===== config.mk =====
export PLATFORM = asap7
export DESIGN_NAME = alu_sequencer
export DESIGN_NICKNAME = d
export VERILOG_FILES = /design/src/rtl/alu_sequencer_pkg.sv /design/src/rtl/seq_regfile.sv /design/src/rtl/alu_sequencer.sv
export SDC_FILE = /design/constraint.sdc
export NUM_CORES = 1
export LEC_CHECK = 0
export ABC_AREA = 1
export BUFFER_PORTS_ARGS = -buffer_cell BUFx2_ASAP7_75t_R
export CELL_PAD_IN_SITES_DETAIL_PLACEMENT = 0
export CELL_PAD_IN_SITES_GLOBAL_PLACEMENT = 1
export CORE_ASPECT_RATIO = 1.5
export CORE_MARGIN = 2
export CORE_UTILIZATION = 41
export CORNER = TC
export CTS_CLUSTER_DIAMETER = 8
export CTS_CLUSTER_SIZE = 40
export DETAILED_ROUTE_END_ITERATION = 10
export GPL_TIMING_DRIVEN = 0
export PLACE_DENSITY_LB_ADDON = 0.1
export SLEW_MARGIN = 10
export SYNTH_ARGS = -nofsm -noshare
export SYNTH_HDL_FRONTEND = slang
export SYNTH_SLANG_ARGS = --single-unit

===== constraint.sdc =====
# times in ps, capacitances in fF
create_clock -name clk -period 1050 [get_ports clk]
set_input_delay 105 -clock clk [delete_from_list [all_inputs] [get_ports clk]]
set_output_delay 105 -clock clk [all_outputs]
set_load 2 [all_outputs]

===== src/rtl/alu_sequencer_pkg.sv =====
// Shared definitions for the ALU sequencer and its register file.
// Holds the FSM state encoding, the ALU function codes, the branch condition
// codes, the illegal-op threshold, the flag bit positions and the helper that
// resolves a branch condition against a flag vector.
package alu_sequencer_pkg;

   typedef enum logic [1:0] {
      ST_IDLE,
      ST_READ,
      ST_EXEC,
      ST_WB
   } seq_state_t;

   // ALU function codes understood by the external ALU
   localparam logic [4:0] OP_ADD  = 5'b00000;
   localparam logic [4:0] OP_SUB  = 5'b00001;
   localparam logic [4:0] OP_AND  = 5'b00010;
   localparam logic [4:0] OP_CMP  = 5'b00011;
   localparam logic [4:0] OP_OR   = 5'b00100;
   localparam logic [4:0] OP_XOR  = 5'b00101;
   localparam logic [4:0] OP_SHL  = 5'b00110;
   localparam logic [4:0] OP_SHR  = 5'b00111;
   localparam logic [4:0] OP_SRA  = 5'b01000;
   localparam logic [4:0] OP_NOP  = 5'b01001;
   localparam logic [4:0] OP_MUL  = 5'b01010;
   localparam logic [4:0] OP_NOT  = 5'b01011;
   localparam logic [4:0] OP_NAND = 5'b01100;
   localparam logic [4:0] OP_NOR  = 5'b01101;
   localparam logic [4:0] OP_PASS = 5'b01110;
   localparam logic [4:0] OP_MIN  = 5'b01111;

   // Any function code at or above this value is rejected
   localparam logic [4:0] OP_ILLEGAL_MIN = 5'b10000;

   // Branch condition codes
   localparam logic [2:0] COND_ALWAYS = 3'b000;
   localparam logic [2:0] COND_EQU    = 3'b001;
   localparam logic [2:0] COND_NEQU   = 3'b010;
   localparam logic [2:0] COND_GT     = 3'b011;
   localparam logic [2:0] COND_LT     = 3'b100;
   localparam logic [2:0] COND_GE     = 3'b101;
   localparam logic [2:0] COND_LE     = 3'b110;
   localparam logic [2:0] COND_NEVER  = 3'b111;

   // Bit positions inside the packed flag vector {le,ge,lt,gt,nequ,equ}
   localparam int FLAG_EQU  = 0;
   localparam int FLAG_NEQU = 1;
   localparam int FLAG_GT   = 2;
   localparam int FLAG_LT   = 3;
   localparam int FLAG_GE   = 4;
   localparam int FLAG_LE   = 5;

   // Resolves a branch condition against a flag vector
   function automatic logic cond_met(input logic [2:0] cond, input logic [5:0] flags);
      logic met;
      met = 1'b0;
      case (cond)
         COND_ALWAYS: met = 1'b1;
         COND_EQU:    met = flags[FLAG_EQU];
         COND_NEQU:   met = flags[FLAG_NEQU];
         COND_GT:     met = flags[FLAG_GT];
         COND_LT:     met = flags[FLAG_LT];
         COND_GE:     met = flags[FLAG_GE];
         COND_LE:     met = flags[FLAG_LE];
         COND_NEVER:  met = 1'b0;
         default:     met = 1'b0;
      endcase
      return met;
   endfunction

endpackage


===== src/rtl/seq_regfile.sv =====
// Register file for the ALU sequencer.
// Two asynchronous read ports, one synchronous write port, all entries reset
// to zero. Entry 0 is hard-wired to read zero and ignores writes.
// Ports:
//   clk, rst              clock and asynchronous active-high reset
//   rd_idx_a / rd_data_a  read port A
//   rd_idx_b / rd_data_b  read port B
//   wr_en, wr_idx, wr_data write port, committed on the rising edge
module seq_regfile #(
   parameter int DATA_W = 32,
   parameter int REG_COUNT = 8,
   localparam int IDX_W = $clog2(REG_COUNT)
) (
   input  logic              clk,
   input  logic              rst,
   input  logic [IDX_W-1:0]  rd_idx_a,
   output logic [DATA_W-1:0] rd_data_a,
   input  logic [IDX_W-1:0]  rd_idx_b,
   output logic [DATA_W-1:0] rd_data_b,
   input  logic              wr_en,
   input  logic [IDX_W-1:0]  wr_idx,
   input  logic [DATA_W-1:0] wr_data
);

   logic [DATA_W-1:0] regs [REG_COUNT];

   // Storage: cleared by reset, written on the rising edge; writes to entry 0
   // are dropped so it always reads back as zero
   always_ff @(posedge clk or posedge rst) begin
      if (rst) begin
         for (int i = 0; i < REG_COUNT; i++) begin
            regs[i] <= '0;
         end
      end else if (wr_en && (wr_idx != '0)) begin
         regs[wr_idx] <= wr_data;
      end
   end

   assign rd_data_a = (rd_idx_a == '0) ? '0 : regs[rd_idx_a];
   assign rd_data_b = (rd_idx_b == '0) ? '0 : regs[rd_idx_b];

endmodule


===== src/rtl/alu_sequencer.sv =====
// Sequencer that steps one command at a time through an external ALU.
// Each accepted command walks IDLE -> READ -> EXEC -> WB, one cycle each:
// operands are fetched from the register file in READ, the ALU is driven in
// EXEC and its result and flags are sampled at the end of EXEC, and the
// response is presented (and the result written back) during WB.
// Ports:
//   clk, rst                          clock and asynchronous active-high reset
//   cmd_valid/cmd_ready               command handshake
//   cmd_op, cmd_rd, cmd_rs1, cmd_rs2  function code and register indices
//   cmd_imm, cmd_use_imm, cmd_cond    immediate, immediate select, branch condition
//   alu_func, alu_in1, alu_in2, alu_imm_in, alu_imm   ALU drive (zero outside EXEC)
//   alu_outp, alu_equ..alu_le         ALU result and flags
//   rsp_valid, rsp_data, rsp_flags, rsp_taken, rsp_err   one-cycle response
module alu_sequencer
   import alu_sequencer_pkg::*;
#(
   parameter int DATA_W = 32,
   parameter int REG_COUNT = 8,
   localparam int IDX_W = $clog2(REG_COUNT)
) (
   input  logic              clk,
   input  logic              rst,
   input  logic              cmd_valid,
   output logic              cmd_ready,
   input  logic [4:0]        cmd_op,
   input  logic [IDX_W-1:0]  cmd_rd,
   input  logic [IDX_W-1:0]  cmd_rs1,
   input  logic [IDX_W-1:0]  cmd_rs2,
   input  logic [DATA_W-1:0] cmd_imm,
   input  logic              cmd_use_imm,
   input  logic [2:0]        cmd_cond,
   output logic [4:0]        alu_func,
   output logic [DATA_W-1:0] alu_in1,
   output logic [DATA_W-1:0] alu_in2,
   output logic [DATA_W-1:0] alu_imm_in,
   output logic              alu_imm,
   input  logic [DATA_W-1:0] alu_outp,
   input  logic              alu_equ,
   input  logic              alu_nequ,
   input  logic              alu_gt,
   input  logic              alu_lt,
   input  logic              alu_ge,
   input  logic              alu_le,
   output logic              rsp_valid,
   output logic [DATA_W-1:0] rsp_data,
   output logic [5:0]        rsp_flags,
   output logic              rsp_taken,
   output logic              rsp_err
);

   seq_state_t        state, state_next;
   logic [4:0]        op_q;
   logic [IDX_W-1:0]  rd_q, rs1_q, rs2_q;
   logic [DATA_W-1:0] imm_q;
   logic              use_imm_q;
   logic [2:0]        cond_q;
   logic [DATA_W-1:0] op_a, op_b;
   logic [DATA_W-1:0] rf_data_a, rf_data_b;
   logic [5:0]        flag_q;
   logic [5:0]        alu_flags;
   logic              op_illegal;
   logic              wb_en;

   assign alu_flags  = {alu_le, alu_ge, alu_lt, alu_gt, alu_nequ, alu_equ};
   assign op_illegal = (op_q >= OP_ILLEGAL_MIN);

   // The write-back data is the ALU result sampled at the end of EXEC, which
   // is exactly what rsp_data holds during WB
   seq_regfile #(
      .DATA_W(DATA_W),
      .REG_COUNT(REG_COUNT)
   ) u_regfile (
      .clk(clk),
      .rst(rst),
      .rd_idx_a(rs1_q),
      .rd_data_a(rf_data_a),
      .rd_idx_b(rs2_q),
      .rd_data_b(rf_data_b),
      .wr_en(wb_en),
      .wr_idx(rd_q),
      .wr_data(rsp_data)
   );

   // State register
   always_ff @(posedge clk or posedge rst) begin
      if (rst) begin
         state <= ST_IDLE;
      end else begin
         state <= state_next;
      end
   end

   // Next state and per-state outputs; the ALU is only driven during EXEC and
   // compares, no-ops and illegal ops never write back
   always_comb begin
      state_next = state;
      cmd_ready  = 1'b0;
      alu_func   = '0;
      alu_in1    = '0;
      alu_in2    = '0;
      alu_imm_in = '0;
      alu_imm    = 1'b0;
      wb_en      = 1'b0;
      case (state)
         ST_IDLE: begin
            cmd_ready = 1'b1;
            if (cmd_valid) begin
               state_next = ST_READ;
            end
         end
         ST_READ: begin
            state_next = ST_EXEC;
         end
         ST_EXEC: begin
            state_next = ST_WB;
            alu_func   = op_q;
            alu_in1    = op_a;
            alu_in2    = op_b;
            alu_imm_in = imm_q;
            alu_imm    = use_imm_q;
         end
         ST_WB: begin
            state_next = ST_IDLE;
            wb_en = (rd_q != '0) && (op_q != OP_CMP) && (op_q != OP_NOP) && !op_illegal;
         end
         default: begin
            state_next = ST_IDLE;
         end
      endcase
   end

   // Command capture on the handshake edge
   always_ff @(posedge clk or posedge rst) begin
      if (rst) begin
         op_q      <= '0;
         rd_q      <= '0;
         rs1_q     <= '0;
         rs2_q     <= '0;
         imm_q     <= '0;
         use_imm_q <= 1'b0;
         cond_q    <= '0;
      end else if (cmd_ready && cmd_valid) begin
         op_q      <= cmd_op;
         rd_q      <= cmd_rd;
         rs1_q     <= cmd_rs1;
         rs2_q     <= cmd_rs2;
         imm_q     <= cmd_imm;
         use_imm_q <= cmd_use_imm;
         cond_q    <= cmd_cond;
      end
   end

   // Operand fetch at the end of READ
   always_ff @(posedge clk or posedge rst) begin
      if (rst) begin
         op_a <= '0;
         op_b <= '0;
      end else if (state == ST_READ) begin
         op_a <= rf_data_a;
         op_b <= rf_data_b;
      end
   end

   // Result and flag sampling at the end of EXEC. Illegal ops leave the flag
   // register alone and report its existing contents, never a taken branch.
   // Outside that edge the response fields hold their last value.
   always_ff @(posedge clk or posedge rst) begin
      if (rst) begin
         flag_q    <= '0;
         rsp_valid <= 1'b0;
         rsp_data  <= '0;
         rsp_flags <= '0;
         rsp_taken <= 1'b0;
         rsp_err   <= 1'b0;
      end else begin
         rsp_valid <= (state == ST_EXEC);
         if (state == ST_EXEC) begin
            rsp_data <= alu_outp;
            rsp_err  <= op_illegal;
            if (op_illegal) begin
               rsp_flags <= flag_q;
               rsp_taken <= 1'b0;
            end else begin
               flag_q    <= alu_flags;
               rsp_flags <= alu_flags;
               rsp_taken <= cond_met(cond_q, alu_flags);
            end
         end
      end
   end

endmodule


==> results of run 1 <==
==> cell families (layout without fill, tap and decap cells) <==
group / Yosys count / count (layout) / share of synthesized area [%]
and+or+nand+nor: 891 / 891 / 26.5
xor gates and xnor gates: 1 / 1 / 0.0447
buffers and inverters: 515 / 810 / 8.51
other: 1 / 381 / 0.0122
AOI/OAI and AO/OA: 837 / 837 / 24.7
DFF: 381 / 381 / 40.2
==> sequential cells by signal, indices dropped and copies added, names as in the netlist, 2 cells and up <==
signal,cells
cond_q,3
flag_q,6
imm_q,32
op_a,32
op_b,32
op_q,5
rd_q,3
rs1_q,3
rs2_q,3
rsp_data,32
state,2
u_regfile.regs,224
==> final cells by class <==
type / instances / share of cell area [%]
Sequential cell: 381 / 34.5
Timing Repair Buffer: 239 / 4.60
Clock buffer: 33 / 2.32
Inverter: 294 / 3.11
Clock inverter: 23 / 1.47
Tie cell: 381 / 3.98
Tap cell: 266 / 1.85
Buffer: 221 / 4.22
Multi-Input combinational cell: 1729 / 44.0
==> layout by cell type (no fill, tap or decap), types with 2 or more instances in the layout <==
master,n
NAND3x1_ASAP7_75t_R,226
BUFx8_ASAP7_75t_R,6
CKINVDCx11_ASAP7_75t_R,2
AOI21x1_ASAP7_75t_R,34
BUFx16f_ASAP7_75t_R,27
NOR3x1_ASAP7_75t_R,3
BUFx4f_ASAP7_75t_R,13
OR3x1_ASAP7_75t_R,2
INVx8_ASAP7_75t_R,2
DFFASRHQNx1_ASAP7_75t_R,381
INVx5_ASAP7_75t_R,3
BUFx6f_ASAP7_75t_R,9
INVx1_ASAP7_75t_R,289
NOR2x1_ASAP7_75t_R,255
OA21x2_ASAP7_75t_R,162
OAI21x1_ASAP7_75t_R,322
NAND3x2_ASAP7_75t_R,2
CKINVDCx10_ASAP7_75t_R,6
INVx2_ASAP7_75t_R,4
AND2x2_ASAP7_75t_R,34
BUFx2_ASAP7_75t_R,411
AND3x1_ASAP7_75t_R,9
TIEHIx1_ASAP7_75t_R,381
BUFx3_ASAP7_75t_R,22
OA211x2_ASAP7_75t_R,94
CKINVDCx5p33_ASAP7_75t_R,3
BUFx24_ASAP7_75t_R,5
CKINVDCx8_ASAP7_75t_R,3
NAND2x1_ASAP7_75t_R,358
AO21x1_ASAP7_75t_R,224
==> metrics by stage <==
stage | util (%) | area [sq um] | std cells
6_report | 48.4 | 419 | 3567
5_1_grt | 48.4 | 419 | 3567
4_1_cts | 48.4 | 419 | 3567
3_5_place_dp | 46.6 | 403 | 3511
3_3_place_gp | 46.3 | 401 | 3506
2_1_floorplan | - | 376 | 3006
==> power groups by stage <==
stage | clock network, mW | logic [mW] | registers (mW)
floorplan | 0 | 1.36 | 0.742
global placement | 0 | 1.70 | 0.758
detailed placement | 0 | 1.72 | 0.756
CTS | 0.432 | 1.72 | 0.747
global route | 0.446 | 1.80 | 0.756
finish | 0.429 | 1.73 | 0.747
==> worst max path at each step <==
stage / from / end / slack (ps) / depth (start not counted)
6_report: state[0] / alu_in1[4] / 471 / 6
5_1_grt: state[1] / alu_in1[2] / 445 / 6
4_1_cts: state[0] / alu_in1[4] / 465 / 6
2_1_floorplan: rst / cond_q[0] / 423 / 1
3_3_place_gp: rst / rsp_data[27] / 167 / 2
3_5_place_dp: state[0] / alu_in1[4] / 588 / 6
==> cells in the mapped netlist, drive strengths merged <==
cell	n
OR3	2
NAND3	228
DFFASRHQN	381
NAND2	359
TIEHI	1
OA211	94
NOR2	256
XOR2	1
AND3	9
OAI21	322
NOR3	3
INV	294
BUF	221
AND2	34
AOI21	34
AO21	224
OA21	162
AOI22	1
==> worst register-to-register path: cells and delay by family (launching register included) <==
family,cells,stage delay [ps]
buf+inv,3,183
flops,1,65
simple gates,1,49
compound gates,1,36
==> per-layer routing <==
| layer | GRT usage [%] | vias up |
|---|---|---|
| M7 | 0.0146 | - |
| M6 | 0.0323 | 4 |
| M5 | 2.73 | 7 |
| M4 | 3.31 | 251 |
| M3 | 25.8 | 1657 |
| M2 | 24.7 | 15500 |
| M1 | - | 9477 |
==> run summary, run 1 <==
The run finished with clean final reports. For this design the total switching power over the nets is 1.44 mW. The post-synthesis instance area came out at 359 sq um. The uppermost metal layer occupied by signal nets is M7.

The internal portion of the total power is 1.46 mW. Measured along the x axis, the die boundary spans 28.2 um. The worst pin sits at a relative slew slack of 6.09%.

The length of routed M4 wiring was 1120 um; the wire length per cell was 3.17 um. Detailed routing placed a total of 5880 um of wire on M3. Across the routed clock network, the largest skew measured is 15.2 ps.

The repair_antennas step left the layout with diodes totalling 0. The tools report the number of slew-limit violations in the final report as 0. In the final timing run, aggregate negative setup slack is 0 ps. The tools report the antenna violation net count after detailed routing as 0. After global routing the overflow that remains totals 0. The layout has 4594 filler cells. The die covers 1130 sq um. The routed layout has 26900 vias. Together, buffers and inverters on the worst path number 4. The classification of the worst-slack hold path was in -> async. The biggest cell delay along the critical path was 77 ps.

At the pin with the least slew margin, the transition time is 301 ps. The run gives 9.38 ps as the final-layout worst hold slack. The cell family contributing the most delay on the critical path is buffers and inverters. The number of warning messages in the yosys log was 1. The logs give 1 for the count of H-tree levels built during CTS and 40.2% for the sequential area share after synthesis. Area taken by multi-input logic gates: 184 sq um. Pin count of the biggest net entering global routing: 88. The synthesized design devotes to its leading area cell type 40.2% of total area. Setup violations remaining at the end of the flow were counted as 0. Using the TritonRoute via totals, the vias-per-cell ratio works out to 7.54. The tools report the endpoint type of the worst setup path as an output pin. The area of all sequential standard cells is 144 sq um, and the final hold violation count is 0. Buffers inserted during clock tree synthesis total 30. The tools report the boundary pin count as 235. The buffer levels on the longest clock path was 3.

Routability-driven placement finished with a final weighted congestion of 0.601. Part of the power in the clock network: 14.8%. The max capacitance violation total was 0. The detailed router finished its first iteration with 549 violations.

In the final routing, the length of wire on M2 measures 3900 um. Net switching is 49.7% of the power. The initial core utilization was 41.5%; the die outline height was 40.2 um.

The region available for standard cell placement spans 865 sq um. The clock latency on the worst-skew pair came out at 110 ps. Counting cells, the worst reg-to-reg path comes to 5.

The run gives 0 as the count of cells resized by post-cts repair. The largest fanout on the critical path works out to 10. The cell count after synthesis came out at 2626.

The root cell of the clock tree was BUFx8_ASAP7_75t_R. The worst setup path is launched from a flop. Data on the critical path is required at its endpoint by 945 ps. The worst reg-to-reg setup slack was 702 ps.

The row count is 133. Of the total power, registers draw 25.7%. For the length of the first detailed-routing pass in iterations, the log shows 6. The tools report the number of global-route vias before repair as 24300.

The setup slack after layout was 471 ps; the sum of internal, switching and leakage power was 2.90 mW. Combinational logic is responsible for 59.5% of the overall power. Counting every sink on the clock net gives 381.

For this design, the slowest cell found on the critical path is INVx1_ASAP7_75t_R. Dividing the final minimum period by the clock period gives 55.2%. By area the synthesized netlist is led by DFFASRHQNx1_ASAP7_75t_R 40%, OAI21x1_ASAP7_75t_R 10%, NAND3x1_ASAP7_75t_R 10%. The final critical-path required period works out to 579 ps.

Setup repair after global routing left no endpoint under its margin. The tools report the reg-to-reg endpoint as rsp_err. The first global-routing pass estimated 16000 um of wire.

Global routing consumed, over all layers together, 11.7% of the routing resources. The critical path arrival was 474 ps; the final routed DRC violation total was 0. Library cell occupying the most area in the post-synthesis netlist: DFFASRHQNx1_ASAP7_75t_R. After clock tree synthesis, the clock-pin slew on the worst setup and hold paths is 18 ps. The worst voltage drop across the vdd grid was 1.79 mV; the count of buffers inserted at the top-level ports was 234. Critical path start-end classification: reg -> out. Once the clock tree was built, the setup fixing pass inserted 0 buffers. The overall routed net length was 11300 um. The wire-length estimate of the detail-placed layout is 8530 um.

The run gives 0 as the number of hold-repair buffers added at the cts stage. Launch instance of the worst register-to-register path: state[0]. The total number of nets in the final design was 3368. Static timing analysis puts the maximum clock frequency at 1730 MHz. The layout cell share with drive strength beyond 1 was 24.7%. Synthesis instantiated 25 different standard cells from the library.

Summed over all cells, the static leakage comes to 281 nW. The synthesized area divided by synthesized cell count was 0.137 sq um; the area growth from synthesis to layout was 16.6%. Pre-CTS worst setup slack: 588 ps.

The signal on the critical path passes through INVx2 > NOR2x1 > INVx1 > BUFx2 > NOR2x1 > BUFx2. TritonCTS built the clock tree. For this design the ratio of total power to cell area is 6930 nW/um^2. Counting flops and latches in the post-synthesis netlist gives 381.
Note: power is estimated with default switching activity, not from simulation.
==> inputs of run 2 (changes only) <==
==> constraint.sdc (replaced) <==
# times in ps, capacitances in fF
create_clock -name clk -period 500 [get_ports clk]
set_input_delay 50 -clock clk [delete_from_list [all_inputs] [get_ports clk]]
set_output_delay 50 -clock clk [all_outputs]
set_load 2 [all_outputs]
==> run 2 against run 1 <==
Against the previous run:
- clock skew shrank 4.0 ps
- core utilization increased by 1.9 points
- non-clock buffer count increased by 263
- combinational power up 120%
- global-route usage is 0.19 points higher
- sequential share of layout area is 1.3 points lower
- first-iteration DRC count decreased by 18%
- worst hold slack worse by 0.053 ps
- largest power group unchanged
==> run summary, run 2 (same netlist as run 1, synthesis figures left out) <==
For the number of slew-limit violations in the final report, the log shows 0. Using the TritonRoute via totals, the vias-per-cell ratio works out to 7.42. At the pin with the least slew margin, the transition time is 260 ps.

The number of global-route vias before repair was 25600. The power density over the cells works out to 14200 nW/um^2. The leakage dissipation was 297 nW; the standard cell core area was 865 sq um. After legalization and detailed placement, the total HPWL measured 8520 um. The largest fanout on the critical path came out at 10.

The pre-antenna-repair detailed-routing pass consisted of 4 iterations. For the max capacitance violation total, the log shows 0. The library cell used most frequently in the layout, excluding fill and tap cells, is BUFx2_ASAP7_75t_R.

The headroom to the max-slew limit was 18.7%; the number of inserted diodes was 0. Cells with a size suffix above 1 make up 30.3% of the layout. The placed cell area was 402 sq um. Clock tree synthesis inserted a total of 29 buffers. The tools report the final hold violation count as 0. The critical path arrival is 399 ps. The floorplan step set the die width to 28.2 um. The count of buffers inserted at the top-level ports was 234; the pin count of the biggest net entering global routing was 94.

The top cell types in the final layout, fill and taps aside, are 676 x BUFx2_ASAP7_75t_R, 381 x DFFASRHQNx1_ASAP7_75t_R, 381 x TIEHIx1_ASAP7_75t_R, 358 x NAND2x1_ASAP7_75t_R, 322 x OAI21x1_ASAP7_75t_R. In the global route stage, overall resource usage came out at 11.9%. Between clock sinks in the finished design, the worst skew comes to 11.2 ps. The initial utilization of the core area, before any placement, comes to 41.5%.

In this run the deepest clock path goes through 3 buffers. For the total die area, the log shows 1130 sq um. Counting flops per register, the top entry is u_regfile.regs. The clock latency on the worst-skew pair was 103 ps. TritonCTS built the clock tree.

Cells fill 50.3% of the core in the end. The run finished with clean final reports. For the total global routing overflow, the log shows 0. For the total placed cells including tap cells, the log shows 3510. For the overall routed net length, the log shows 11600 um. The worst voltage drop across the vdd grid was 4.25 mV. The classification of the worst-slack hold path is in -> reg. After routing the design area is 435 sq um.

Root cell of the clock tree: BUFx8_ASAP7_75t_R. The part of the cycle the worst path needs was 89.7%; the achievable frequency was 2230 MHz. After clock tree synthesis, the clock-pin slew on the worst setup and hold paths is 17 ps. The final critical-path required period was 449 ps. STA classifies the critical path startpoint as a flop. Dividing the detail-routed wire length by the instance count gives 3.02 um. The tools report the worst reg-to-reg setup slack as 164 ps. Fill cells in the final layout number 4598.

The worst setup path is captured at an output pin. Once detail routing completed, the nets flagged for antenna violations numbered 0. Routability-driven placement finished with a final weighted congestion of 0.605. The total number of nets in the final design was 3630; the flip-flop count of the largest register after layout was 224.

Boundary pin count: 235. The count of H-tree levels built during CTS was 1; the die outline height was 40.2 um. Setup violations remaining at the end of the flow were counted as 0. Post-CTS timing repair inserted 0 buffers for setup. Setup repair after global routing left no endpoint under its margin. For the worst setup path, the data required time is 450 ps. Overall power consumption after layout is estimated at 6.19 mW. The worst setup path is of the reg -> out kind. The first global-routing pass estimated 16400 um of wire. Relative to the synthesized area, the layout overhead comes to 21.2%.

The logs give 451 for the first-iteration detailed-routing DRC count and 28400 for the routed via count. In this run the core area contains 133 standard-cell rows. For this run, design rule violations remaining after detail routing come to 0. Clock tree synthesis found a total of 381 sinks. The count of cells in the finished layout, fillers not included, comes to 3826.
-- run 2: cell count changes in the layout (fill, tap and decap cells not counted), sizes merged --
cell / before / now
BUF: 493 / 755
CKINVDC: 15 / 9
INV: 302 / 305
-- run 2: area by class of cell --
class / count / area [sq um] / area share (%)
multi-input cells: 1729 / 184 / 42.3
flip-flops and latches: 381 / 144 / 33.2
repair buffers: 502 / 38.1 / 8.74
plain buffers: 221 / 17.7 / 4.06
tie cells: 381 / 16.7 / 3.83
inverters: 294 / 13.1 / 3.01
clock buffers: 32 / 9.29 / 2.13
well taps: 266 / 7.76 / 1.78
clock inverters: 20 / 4.27 / 0.981
-- run 2: routing by layer --
layer | vias to the layer above | part of all wire [%] | global-route usage (%) | wire length [um]
M6 | 7 | 0.086 | 0.0915 | 10
M7 | - | 0.16 | 0.171 | 18
M5 | 12 | 2.8 | 2.26 | 328
M4 | 228 | 9.4 | 3.10 | 1090
M1 | 9998 | - | - | -
M3 | 1788 | 53 | 26.8 | 6140
M2 | 16400 | 34 | 25.1 | 3980
-- run 2: final timing paths --
path,start,end,depth (start not counted)
min in group asynchronous,rst,u_regfile.regs[6],5
worst max-delay path,state[0],alu_in1[1],6
worst min-delay path,alu_equ,flag_q[0],5
max in group asynchronous,rst,flag_q[4],7
worst min register to register,u_regfile.regs[205],u_regfile.regs[205],3
worst max register to register,state[0],op_b[3],7
-- run 2: worst max-delay path, cell delays in order, from the launching register on --
cell and delay, ps:
DFFASRHQNx1_ASAP7_75t_R 65, INVx2_ASAP7_75t_R 36, NOR2x2_ASAP7_75t_R 36, INVx3_ASAP7_75t_R 36, BUFx2_ASAP7_75t_R 54, NOR2x1_ASAP7_75t_R 24
BUFx2_ASAP7_75t_R 28
-- run 2: metrics by stage --
step | setup slack (ps) | hold WS, ps | TNS, ps
finish | 51.5 | 9.32 | 0
global placement | -103 | 68.0 | -19765
global route | 23.7 | 3.07 | 0
floorplan | 107 | 57.9 | 0
CTS | 1.08 | 0.192 | 0
detailed placement | 81.9 | 68.4 | 0
-- run 2: report_power, final --
part / leakage [nW] / internal, mW / switching (mW) / total [mW]
clock: 18.1 / 0.426 / 0.415 / 0.842
sequential: 60.2 / 1.33 / 0.245 / 1.57
combinational: 219 / 1.39 / 2.39 / 3.78
-- run 2: what timing repair did --
action	4_1_cts	5_1_grt
hold buffers	264	0
setup endpoints to repair	98	30
gates resized for setup	1	2
endpoints found under the hold margin	145	0
